`src/rtl/freq_pkg.sv`:
```
// Shared types, width constant and absolute-difference helper for the frequency lock monitor.
package freq_pkg;

    localparam int COUNT_W = 32;

    typedef enum logic {
        ST_UNLOCKED = 1'b0,
        ST_LOCKED   = 1'b1
    } lock_state_t;

    // One extra bit holds the borrow so the difference is exact for any pair of counts.
    function automatic logic [COUNT_W-1:0] abs_diff(input logic [COUNT_W-1:0] a,
                                                    input logic [COUNT_W-1:0] b);
        logic [COUNT_W:0] d;
        d = {1'b0, a} - {1'b0, b};
        if (d[COUNT_W]) begin
            d = -d;
        end
        return d[COUNT_W-1:0];
    endfunction

endpackage

```
`src/rtl/freq_avg_acc.sv`:
```
// Block averager: sums 2^AVG_LOG2 strobed counts and publishes the truncated mean.
module freq_avg_acc
    import freq_pkg::*;
#(
    parameter int AVG_LOG2 = 2
) (
    input  logic               clk,
    input  logic               rst,
    input  logic [COUNT_W-1:0] cnt,
    input  logic               cnt_valid,
    input  logic               clear,
    output logic [COUNT_W-1:0] freq_avg,
    output logic               avg_valid,
    output logic               avg_done,
    output logic [COUNT_W-1:0] avg_new
);

    localparam int IDX_W = (AVG_LOG2 > 0) ? AVG_LOG2 : 1;
    localparam int ACC_W = COUNT_W + AVG_LOG2;
    localparam logic [IDX_W-1:0] IDX_LAST = IDX_W'((1 << AVG_LOG2) - 1);

    logic [ACC_W-1:0] acc;
    logic [ACC_W-1:0] sum;
    logic [IDX_W-1:0] idx;
    logic             last;

    // The extra AVG_LOG2 bits absorb a full window of all-ones counts.
    assign sum      = acc + ACC_W'(cnt);
    assign last     = (idx == IDX_LAST);
    assign avg_new  = sum[AVG_LOG2 +: COUNT_W];
    assign avg_done = cnt_valid && !clear && last;

    always_ff @(posedge clk or negedge rst) begin
        if (!rst) begin
            acc       <= '0;
            idx       <= '0;
            freq_avg  <= '0;
            avg_valid <= 1'b0;
        end else begin
            avg_valid <= 1'b0;
            if (clear) begin
                acc <= '0;
                idx <= '0;
            end else if (cnt_valid) begin
                if (last) begin
                    freq_avg  <= avg_new;
                    avg_valid <= 1'b1;
                    acc       <= '0;
                    idx       <= '0;
                end else begin
                    acc <= sum;
                    idx <= idx + 1'b1;
                end
            end
        end
    end

endmodule

```
`src/rtl/freq_lock_monitor.sv`:
```
// Averages frequency-detect counts and tracks lock with hysteresis.
// Optional FREQ_MINMAX_TRACK_EN adds raw min/max count tracking outputs.
module freq_lock_monitor
    import freq_pkg::*;
#(
    parameter int AVG_LOG2   = 2,
    parameter int LOCK_CNT   = 4,
    parameter int UNLOCK_CNT = 2
) (
    input  logic        clk,
    input  logic        rst,
    input  logic [31:0] cnt,
    input  logic        cnt_valid,
    input  logic [31:0] target,
    input  logic [31:0] tol,
    input  logic        clear_stats,
    output logic [31:0] freq_avg,
    output logic        avg_valid,
    output logic        in_tol,
    output logic        lock,
    output logic        lost_lock
`ifdef FREQ_MINMAX_TRACK_EN
    ,
    output logic [31:0] freq_min,
    output logic [31:0] freq_max
`endif
);

    localparam logic [3:0] LOCK_N   = 4'(LOCK_CNT);
    localparam logic [3:0] UNLOCK_N = 4'(UNLOCK_CNT);

    // cnt_valid is a one-cycle strobe with no ready: every strobe is consumed,
    // back-to-back strobes included, unless clear_stats is high in that cycle.
    logic               avg_done;
    logic [COUNT_W-1:0] avg_new;
    logic               new_in_tol;

    lock_state_t state;
    lock_state_t state_nxt;
    logic [3:0]  run;
    logic [3:0]  run_nxt;
    logic [3:0]  run_inc;
    logic        lost_nxt;

    freq_avg_acc #(
        .AVG_LOG2(AVG_LOG2)
    ) u_acc (
        .clk      (clk),
        .rst      (rst),
        .cnt      (cnt),
        .cnt_valid(cnt_valid),
        .clear    (clear_stats),
        .freq_avg (freq_avg),
        .avg_valid(avg_valid),
        .avg_done (avg_done),
        .avg_new  (avg_new)
    );

    assign new_in_tol = (abs_diff(avg_new, target) <= tol);
    assign run_inc    = run + 4'd1;
    assign lock       = (state == ST_LOCKED);

    always_ff @(posedge clk or negedge rst) begin
        if (!rst) begin
            state     <= ST_UNLOCKED;
            run       <= 4'd0;
            lost_lock <= 1'b0;
            in_tol    <= 1'b0;
        end else begin
            state     <= state_nxt;
            run       <= run_nxt;
            lost_lock <= lost_nxt;
            if (avg_done) begin
                in_tol <= new_in_tol;
            end
        end
    end

    // The run counter only moves on completed averages; clearing never reports a lost lock.
    always_comb begin
        state_nxt = state;
        run_nxt   = run;
        lost_nxt  = 1'b0;
        if (clear_stats) begin
            state_nxt = ST_UNLOCKED;
            run_nxt   = 4'd0;
        end else if (avg_done) begin
            case (state)
                ST_UNLOCKED: begin
                    if (new_in_tol) begin
                        if (run_inc == LOCK_N) begin
                            state_nxt = ST_LOCKED;
                            run_nxt   = 4'd0;
                        end else begin
                            run_nxt = run_inc;
                        end
                    end else begin
                        run_nxt = 4'd0;
                    end
                end
                ST_LOCKED: begin
                    if (!new_in_tol) begin
                        if (run_inc == UNLOCK_N) begin
                            state_nxt = ST_UNLOCKED;
                            run_nxt   = 4'd0;
                            lost_nxt  = 1'b1;
                        end else begin
                            run_nxt = run_inc;
                        end
                    end else begin
                        run_nxt = 4'd0;
                    end
                end
                default: begin
                    state_nxt = ST_UNLOCKED;
                    run_nxt   = 4'd0;
                end
            endcase
        end
    end

`ifdef FREQ_MINMAX_TRACK_EN
    always_ff @(posedge clk or negedge rst) begin
        if (!rst) begin
            freq_min <= 32'hFFFF_FFFF;
            freq_max <= 32'h0;
        end else if (clear_stats) begin
            freq_min <= 32'hFFFF_FFFF;
            freq_max <= 32'h0;
        end else if (cnt_valid) begin
            if (cnt < freq_min) begin
                freq_min <= cnt;
            end
            if (cnt > freq_max) begin
                freq_max <= cnt;
            end
        end
    end
`endif

endmodule
```
`config.mk`:
```
export PLATFORM = asap7
export DESIGN_NAME = freq_lock_monitor
export DESIGN_NICKNAME = d
export VERILOG_FILES = /design/src/rtl/freq_pkg.sv /design/src/rtl/freq_avg_acc.sv /design/src/rtl/freq_lock_monitor.sv
export SDC_FILE = /design/constraint.sdc
export NUM_CORES = 1
export LEC_CHECK = 0
export ABC_AREA = 1
export BUFFER_PORTS_ARGS = -buffer_cell BUFx2_ASAP7_75t_R
export CORE_MARGIN = 0.5
export CORE_UTILIZATION = 60
export CORNER = BC
export DETAILED_ROUTE_END_ITERATION = 8
export PLACE_DENSITY = 0.85
export SLEW_MARGIN = 20
export SYNTH_ARGS = -nofsm -noshare
export SYNTH_HDL_FRONTEND = slang
export SYNTH_HIERARCHICAL = 1
export SYNTH_MINIMUM_KEEP_SIZE = 0
export SYNTH_SLANG_ARGS = --single-unit
export TNS_END_PERCENT = 50
```
`constraint.sdc`:
```
# times in ps, capacitances in fF
create_clock -name clk -period 805 [get_ports clk]
set_input_delay 161 -clock clk [delete_from_list [all_inputs] [get_ports clk]]
set_output_delay 161 -clock clk [all_outputs]
set_load 10 [all_outputs]
```
==> metrics.yaml, run 1 <==
post_drt_wl_per_cell_um: 1.80
drt_iter0_markers: 167
vias: 13100
grt_pass1_wl_um: 5670
p_clk_share_pct: 5.0
hold_class: "reg -> reg"
hold_violations: 0
cp_top_family: "simple AND/OR/NAND/NOR gates"
start_util_pct: 61.0
critical_path_required_ps: 841
cp_slowest_cell: "XOR2x2"
drt_wl_total_um: 3500
min_delay_worst_endpoint: "u_acc/acc[20]"
io_buffers: 135
dp_hpwl_um: 3120
core-area_um2: 292
clkSlewWorstSetupHoldPaths_ps: 19
synth_ff_type: "DFFASRHQNx1"
drv_slew: 0
clkSinkCount: 76
dieWidth_um: 18.2
tritoncts: "built"
worstSetupStartpointType: "primary input"
gr-total-overflow: 0
grt_use_total_pct: 13.2
finalNetCount: 1918
slew_headroom_pct: 40.6
fmax_ghz: 1.40
switchingPower_mw: 1.21
rr_startpoint: "u_acc/acc[5]"
dieArea_um2: 333
synth_warnings: 33
viasPerCell: 6.74
p_seq_share_pct: 9.4
rows: 63
utilization_pct: 67.2
fin_ws_ps: 92.1
worst_slew_pin_slew_ps: 190
grt_max_degree: 37
final_area_um2: 196
fin_setup_tns_ps: 0
area_delta_synth_final_pct: 10.1
cp_max_fo: 4
htree_num_levels: 3
avgSynthCellArea_um2: 0.111
p_sw_share_pct: 57.0
final_layout_size_suffix_gt1_share_pct: 25.4
min_period_ps: 713
ys_seq_elements: 76
fin_worst_skew_ps: 3.50
crit_path_frequent_cell: "OAI21x1"
cts_setup_buffers: 0
diodes: 0
p_total_mw: 2.13
crit_arrival_ps: 749
hold_slack_ps: 45.7
status: "completed"
syn-instance-count: 1608
p_comb_share_pct: 85.5
final_antenna_net_count: 0
critPathMaxStageDelay_ps: 34
endpoint_kind: "flip-flop"
p_leak_nw: 115
cap_violations: 0
dpl-instance-area_um2: 194
irDropWorstVdd_mv: 3.93
seq_area_frac_synth_pct: 16.2
fin_crit_sh_pct: 88.6
power.density_mw_per_mm2: 10800
die_h_um: 18.2
synth_cell_types: 42
gp_congestion: 0.596
ctsResizeCount: 0
clock_path_buffers: 2
hold_start: "u_acc/acc[20]"
critPathBufInv: 7
drc: 0
place_ws_ps: 44.4
insertion_delay_ps: 49
cts_root_buf: "BUFx4"
grt_pass1_vias: 12600
finalSetupViolations: 0
dp.cells: 1932
reg2reg_depth: 34
reg2reg_to: "run[0]"
crit_type: "in -> reg"
hold_depth: 1
first_pass_iters: 4
rsz0062_at_grt: "false"
async_reset_ff_share_pct: 100
syn_area_um2: 178
r2r_slack_ps: 162
cts_buffers: 9
cts_hold_buf: 0
boundaryPins: 136
internal-power_mw: 0.915
finalNonFillerCells: 1947
power by group through the flow:
stage | registers, mW | logic, mW | clock network [mW]
floorplan | 0.200 | 1.64 | 0
global placement | 0.203 | 1.80 | 0
detailed placement | 0.204 | 1.82 | 0
CTS | 0.200 | 1.82 | 0.108
global route | 0.202 | 1.90 | 0.112
finish | 0.201 | 1.82 | 0.107
metal layers:
metal	global-route usage, %	vias up	routed length [µm]
M1	-	5337	-
M2	29.7	7055	1250
M3	29.6	624	1870
M4	1.89	109	269
M5	2.54	0	96
M6	0	0	0
M7	0	-	0
area by class of cell:
type | count | area (µm²)
repair buffers | 139 | 10.7
tie cells | 76 | 3.32
clock inverters | 2 | 0.175
inverters | 329 | 14.8
flip-flops and latches | 76 | 28.8
clock buffers | 13 | 1.69
multi-input cells | 1186 | 133
fillers | 1606 | 95.8
well taps | 126 | 3.67
worst max path at each step:
stage	slack, ps	depth (start not counted)	start	end
final	92	36	cnt[1]	run[0]
after global routing	69	34	cnt[5]	run[0]
after CTS	95	34	cnt[5]	run[0]
after detailed placement	44	34	cnt[5]	run[2]
after global placement	54	34	cnt[5]	run[0]
after floorplan	101	33	cnt[5]	run[0]
flip-flops by register name (all words and copies together), names as in the netlist:
register,cells
run,4
u_acc/idx,2
in_tol,1
u_acc/avg_valid,1
u_acc/acc,34
u_acc/freq_avg,32
lost_lock,1
lock,1
cells in the final DEF, fill, tap and decap left out, drive strengths merged:
master	count
INV	331
NOR2	259
NAND2	211
AOI21	170
OAI21	154
BUF	152
XOR2	107
DFFASRHQN	76
TIEHI	76
XNOR2	62
AO21	42
AND2	37
NAND3	34
OA21	23
OR2	20
NOR3	13
AND3	12
AO32	12
MAJ	7
OAI22	6
OR4	4
AND4	4
OR3	3
AO22	2
AOI211	1
AOI22	1
OA211	1
FA	1
kinds of logic (layout without fill, tap and decap cells):
group | after synthesis | after routing | synth area share (%)
simple gates | 597 | 597 | 32.5
compound gates | 412 | 412 | 26.3
buf+inv | 344 | 483 | 9.12
xor+xnor | 169 | 169 | 15.3
flops | 76 | 76 | 16.2
fa+ha+maj | 8 | 8 | 0.630
other cells | 2 | 76 | 0.0491
Yosys cell counts, types with 3 or more instances:
cell type    number  area [µm²]
OR2x2            20        1.75
XNOR2x2          54        8.66
AO21x2            4       0.408
MAJx2             7       0.919
NOR2x2           14        2.04
OAI22x1           6       0.875
NAND2x2          15        2.19
AO21x1           38        3.32
NAND3x1          31        4.97
INVx3             3       0.219
OA21x2           23        2.35
AO32x1           12        1.40
INVx2            17       0.991
AND3x1           12        1.05
DFFASRHQNx1      76        28.8
BUFx2            11       0.802
AND2x2           36        3.15
AOI21x1         170        19.8
OR4x1             4       0.408
NOR3x1           13        2.08
OR3x1             3       0.262
XOR2x2          107        17.2
OAI21x1         154        18.0
AND4x1            4       0.408
NAND2x1         196        17.1
NOR2x1          245        21.4
NAND3x2           3       0.875
INVx1           307        13.4
XNOR2x1           8        1.40
Power figures use the tool's default switching activity.
==> inputs of run 2 (changes only) <==
--- a/config.mk
+++ b/config.mk
@@ -5,7 +5,6 @@
 export SDC_FILE = /design/constraint.sdc
 export NUM_CORES = 1
 export LEC_CHECK = 0
-export ABC_AREA = 1
 export BUFFER_PORTS_ARGS = -buffer_cell BUFx2_ASAP7_75t_R
 export CORE_MARGIN = 0.5
 export CORE_UTILIZATION = 60
@@ -15,7 +14,5 @@
 export SLEW_MARGIN = 20
 export SYNTH_ARGS = -nofsm -noshare
 export SYNTH_HDL_FRONTEND = slang
-export SYNTH_HIERARCHICAL = 1
-export SYNTH_MINIMUM_KEEP_SIZE = 0
 export SYNTH_SLANG_ARGS = --single-unit
 export TNS_END_PERCENT = 50
==> constraint.sdc (replaced) <==
# times in ps, capacitances in fF
create_clock -name clk -period 835 [get_ports clk]
set_input_delay 167 -clock clk [delete_from_list [all_inputs] [get_ports clk]]
set_output_delay 167 -clock clk [all_outputs]
set_load 10 [all_outputs]
==> metrics.yaml, run 2 <==
fin_crit_sh_pct: 91.8
synth_common_cells: "AND2x2, INVx1, XNOR2x2"
reg2reg_depth: 24
synth_area_leaders: "DFFASRHQNx1, XNOR2x2, AND2x2"
irDropWorstVdd_mv: 1.84
boundaryPins: 136
cts_buffers: 9
start_util_pct: 61.1
drv_slew: 0
synth_ff_type: "DFFASRHQNx1"
grt_pass1_vias: 14200
synth.most_common_cell: "AND2x2"
diodes: 0
vias: 16000
htree_num_levels: 3
fill_cells: 1656
area_delta_synth_final_pct: 8.66
internal-power_mw: 0.759
reg.largest.list: "u_acc.acc (34), u_acc.freq_avg (32), run (4)"
p_sw_share_pct: 48.7
grt_pass1_wl_um: 6890
synth_cell_types: 51
ys_seq_elements: 76
m4_length_um: 644
wl_m2_um: 1540
async_reset_ff_share_pct: 100
worst_slew_pin_slew_ps: 158
top_layer_used: "M6"
seq_area_frac_synth_pct: 15.2
largest_reg_flops: 34
hold_violations: 0
worstSetupStartpointType: "primary input"
dp_hpwl_um: 3730
clkSinkCount: 76
yosys.area.top_type: "DFFASRHQNx1"
yosysTopAreaCellShare_pct: 15.2
syn_area_um2: 190
viasPerCell: 8.43
final_antenna_net_count: 0
final_cell_mix: "AND2x2, INVx1, BUFx2"
hold_start: "u_acc.acc[24]"
p_comb_share_pct: 83.1
avgSynthCellArea_um2: 0.121
rsz0062_at_grt: "false"
cts_hold_buf: 0
endpoint_kind: "flip-flop"
hold_class: "reg -> reg"
p_total_mw: 1.48
synth_warnings: 1
fmax_ghz: 1.30
drc: 0
crit_type: "in -> reg"
fin_worst_skew_ps: 4.67
p_seq_share_pct: 10.5
p_leak_nw: 131
drt_iter0_markers: 396
status: "completed"
critical_path_required_ps: 874
min_delay_worst_endpoint: "u_acc.acc[24]"
dieArea_um2: 353
final_area_um2: 207
ctsResizeCount: 0
dpl-instance-area_um2: 205
p_clk_share_pct: 6.4
slew_headroom_pct: 50.6
r2r_slack_ps: 130
dieWidth_um: 18.8
largest_register: "u_acc.acc"
grt_use_total_pct: 15.2
crit_arrival_ps: 806
die_h_um: 18.8
tritoncts: "built"
clock_path_buffers: 2
hold_slack_ps: 43.7
gp_congestion: 0.642
clkSlewWorstSetupHoldPaths_ps: 20
finalSetupViolations: 0
finalNetCount: 1860
drt_wl_total_um: 4450
cts_setup_buffers: 0
final_layout_size_suffix_gt1_share_pct: 42.0
power.density_mw_per_mm2: 7170
hold_depth: 1
gr-total-overflow: 0
post_drt_wl_per_cell_um: 2.35
syn-instance-count: 1567
wl_m3_um: 2140
switchingPower_mw: 0.721
cap_violations: 0
io_buffers: 135
insertion_delay_ps: 52
core-area_um2: 311
cp_max_fo: 6
grt_max_degree: 58
rr_startpoint: "u_acc.acc[2]"
reg2reg_to: "run[3]"
cts_root_buf: "BUFx4"
first_pass_iters: 4
rows: 65
min_period_ps: 767
fin_setup_tns_ps: 0
final_common_cell: "AND2x2"
cp-startpoint: "cnt[1]"
-- run 2: logic make-up after synthesis --
family          count (synthesis)  synth area share [%]
flops                          76                  15.2
xor+xnor                      165                  14.0
buf+inv                       177                  4.75
simple gates                  621                  30.8
fa+ha+maj                      43                  3.01
other cells                     1                0.0230
compound gates                484                  32.3
-- run 2: worst max-delay path, stage by stage --
cell	delay [ps]
BUFx2	16
INVx1	11
NAND2x1	21
AO211x2	31
XNOR2x2	27
INVx1	14
FAx1	23
MAJx2	27
MAJx2	21
OA211x2	28
XNOR2x1	19
OR4x2	42
OR3x1	26
OR5x1	34
OR5x1	41
OR5x1	41
AND2x2	18
XNOR2x2	22
XOR2x2	25
AND5x2	31
AND4x1	27
AND3x1	27
OA31x2	26
OA21x2	17
AO221x2	21
-- run 2: cell type report --
type / instances / area [µm²] / share of cell area, %
tie: 76 / 3.32 / 1.61
multi-input combinational: 1313 / 152 / 73.7
inverter: 138 / 6.05 / 2.93
clock inverter: 5 / 0.423 / 0.205
sequential: 76 / 28.8 / 13.9
clock buffer: 11 / 1.22 / 0.593
timing repair buffer: 145 / 10.7 / 5.19
tap: 130 / 3.79 / 1.84
-- run 2: worst max-delay path by stage --
stage,end,cells after the start
global placement,run[3],25
global route,run[3],25
detailed placement,run[3],25
CTS,run[3],25
floorplan,run[3],24
finish,run[3],25
-- run 2: power groups by stage --
stage / clock network, mW / registers, mW / logic (mW)
2_1_floorplan: 0 / 0.156 / 1.09
3_3_place_gp: 0 / 0.158 / 1.21
3_5_place_dp: 0 / 0.159 / 1.22
4_1_cts: 0.0966 / 0.156 / 1.22
5_1_grt: 0.100 / 0.157 / 1.27
6_report: 0.0948 / 0.156 / 1.23
-- run 2: routing by layer --
metal | vias to the layer above | GRT usage, %
M5 | 6 | 2.98
M3 | 1184 | 30.3
M2 | 8615 | 36.2
M1 | 6033 | -
M7 | - | 0
M4 | 122 | 4.41
M6 | 0 | 0
-- run 2: through the flow --
stage | worst slack (ps) | utilization, % | std cells
6_report | 68.2 | 66.4 | 1894
5_1_grt | 60.5 | 66.4 | 1894
4_1_cts | 74.2 | 66.4 | 1894
3_5_place_dp | 18.7 | 65.9 | 1878
3_3_place_gp | 29.7 | 65.9 | 1878
2_1_floorplan | 44.4 | - | 1642
==> inputs of run 3 (changes only) <==
--- a/config.mk
+++ b/config.mk
@@ -6,7 +6,6 @@
 export NUM_CORES = 1
 export LEC_CHECK = 0
 export BUFFER_PORTS_ARGS = -buffer_cell BUFx2_ASAP7_75t_R
-export CORE_MARGIN = 0.5
 export CORE_UTILIZATION = 60
 export CORNER = BC
 export DETAILED_ROUTE_END_ITERATION = 8
==> metrics.yaml, run 3 (same netlist as run 2, synthesis figures left out) <==
dieWidth_um: 19.8
finalNetCount: 1860
cts_hold_buf: 0
status: "completed"
insertion_delay_ps: 50
worstSetupStartpointType: "primary input"
p_clk_share_pct: 7.2
rr_startpoint: "u_acc.acc[2]"
crit_arrival_ps: 806
hold_slack_ps: 43.5
cp-startpoint: "cnt[1]"
first_pass_iters: 4
power.density_mw_per_mm2: 7210
slew_headroom_pct: 51.8
die_h_um: 19.8
grt_pass1_wl_um: 6990
viasPerCell: 8.39
cp_slowest_cell: "OR5x1"
fin_ws_ps: 66.5
p_leak_nw: 132
hold_violations: 0
final_layout_size_suffix_gt1_share_pct: 42.0
tritoncts: "built"
reg2reg_to: "run[3]"
cp.depth: 25
diodes: 0
cts_root_buf: "BUFx4"
critical_path_required_ps: 872
largest_register: "u_acc.acc"
cp_top_family: "simple AND/OR/NAND/NOR gates"
gp_congestion: 0.643
dieArea_um2: 392
io_buffers: 135
final_area_um2: 207
rsz0062_at_grt: "false"
fin_worst_skew_ps: 4.30
htree_num_levels: 3
final_common_cell: "AND2x2"
core-area_um2: 312
ctsResizeCount: 0
gr-total-overflow: 0
critPathBufInv: 3
internal-power_mw: 0.774
critPathMaxStageDelay_ps: 41
p_comb_share_pct: 82.4
clkSinkCount: 76
final_antenna_net_count: 0
place_ws_ps: 20.5
vias: 15900
drv_slew: 0
area_delta_synth_final_pct: 8.80
grt_max_degree: 57
cts_buffers: 9
p_seq_share_pct: 10.4
reg.largest.list: "u_acc.acc (34), u_acc.freq_avg (32), run (4)"
grt_use_total_pct: 13.7
worst_slew_pin_slew_ps: 154
dpl-instance-area_um2: 205
fin_crit_sh_pct: 92.0
p_sw_share_pct: 48.1
min_period_ps: 769
drt_iter0_markers: 438
grt_pass1_vias: 14300
cp_max_fo: 6
crit_path_frequent_cell: "OR5x1"
endpoint_kind: "flip-flop"
fin_setup_tns_ps: 0
r2r_slack_ps: 130
reg2reg_depth: 24
rows: 65
clock_path_buffers: 2
post_drt_wl_per_cell_um: 2.37
dp_hpwl_um: 3770
fmax_ghz: 1.30
hold_class: "reg -> reg"
drt_wl_total_um: 4480
cp-endpoint: "run[3]"
boundaryPins: 136
p_total_mw: 1.49
switchingPower_mw: 0.718
clkSlewWorstSetupHoldPaths_ps: 19
drc: 0
irDropWorstVdd_mv: 1.96
crit_type: "in -> reg"
finalSetupViolations: 0
cts_setup_buffers: 0
cap_violations: 0
start_util_pct: 61.0
largest_reg_flops: 34
final_cell_mix: "AND2x2, INVx1, BUFx2"
==> run 3: changes by cell type in the layout (fill, tap and decap cells not counted), sizes merged <==
cell	delta
INV	-3
BUF	+2
==> run 3: layout make-up <==
class	instances	area, µm²
clock inverter	2	0.175
tie	76	3.32
sequential	76	28.8
clock buffer	13	1.74
inverter	138	6.05
tap	130	3.79
multi-input combinational	1313	152
timing repair buffer	145	10.7
fill	1685	105
==> run 3: worst min-delay path by stage <==
| stage | to | slack (ps) | start | depth (start not counted) |
|---|---|---|---|---|
| 5_1_grt | u_acc.acc[9] | 44 | u_acc.acc[9] | 1 |
| 6_report | u_acc.acc[31] | 44 | u_acc.acc[31] | 1 |
| 3_3_place_gp | u_acc.acc[31] | 43 | u_acc.acc[31] | 1 |
| 2_1_floorplan | u_acc.acc[31] | 41 | u_acc.acc[31] | 1 |
| 3_5_place_dp | u_acc.acc[31] | 43 | u_acc.acc[31] | 1 |
| 4_1_cts | u_acc.acc[31] | 43 | u_acc.acc[31] | 1 |
==> run 3: power groups by stage <==
| stage | registers [mW] | logic (mW) | clock network (mW) |
|---|---|---|---|
| floorplan | 0.156 | 1.09 | 0 |
| global placement | 0.158 | 1.20 | 0 |
| detailed placement | 0.159 | 1.22 | 0 |
| CTS | 0.156 | 1.22 | 0.108 |
| global route | 0.157 | 1.27 | 0.111 |
| finish | 0.156 | 1.23 | 0.107 |
==> run 3: layer usage <==
layer	routed length (µm)	GRT usage, %	part of all wire, %	vias up
M2	1560	32.0	35	8613
M4	628	4.17	14	112
M6	2	0	0.045	0
M7	0	0	0	-
M5	141	2.95	3.1	2
M1	-	-	-	6034
M3	2150	27.6	48	1129
==> run 3: worst register-to-register path, stage by stage, from the launching register on <==
cell         delay, ps
DFFASRHQNx1         63
INVx2               21
OA211x2             27
AO211x2             23
XNOR2x2             27
INVx1               13
FAx1                23
MAJx2               27
MAJx2               21
OA211x2             28
XNOR2x1             20
OR4x2               42
OR3x1               25
OR5x1               34
OR5x1               41
OR5x1               42
AND2x2              19
XNOR2x2             22
XOR2x2              26
AND5x2              31
AND4x1              27
AND3x1              27
OA31x2              26
OA21x2              17
AO221x2             21
==> run 3: through the flow <==
step	util, %	instances
floorplan	-	1642
CTS	66.3	1893
detailed placement	65.7	1878
global placement	65.7	1878
finish	66.3	1893
global route	66.3	1893
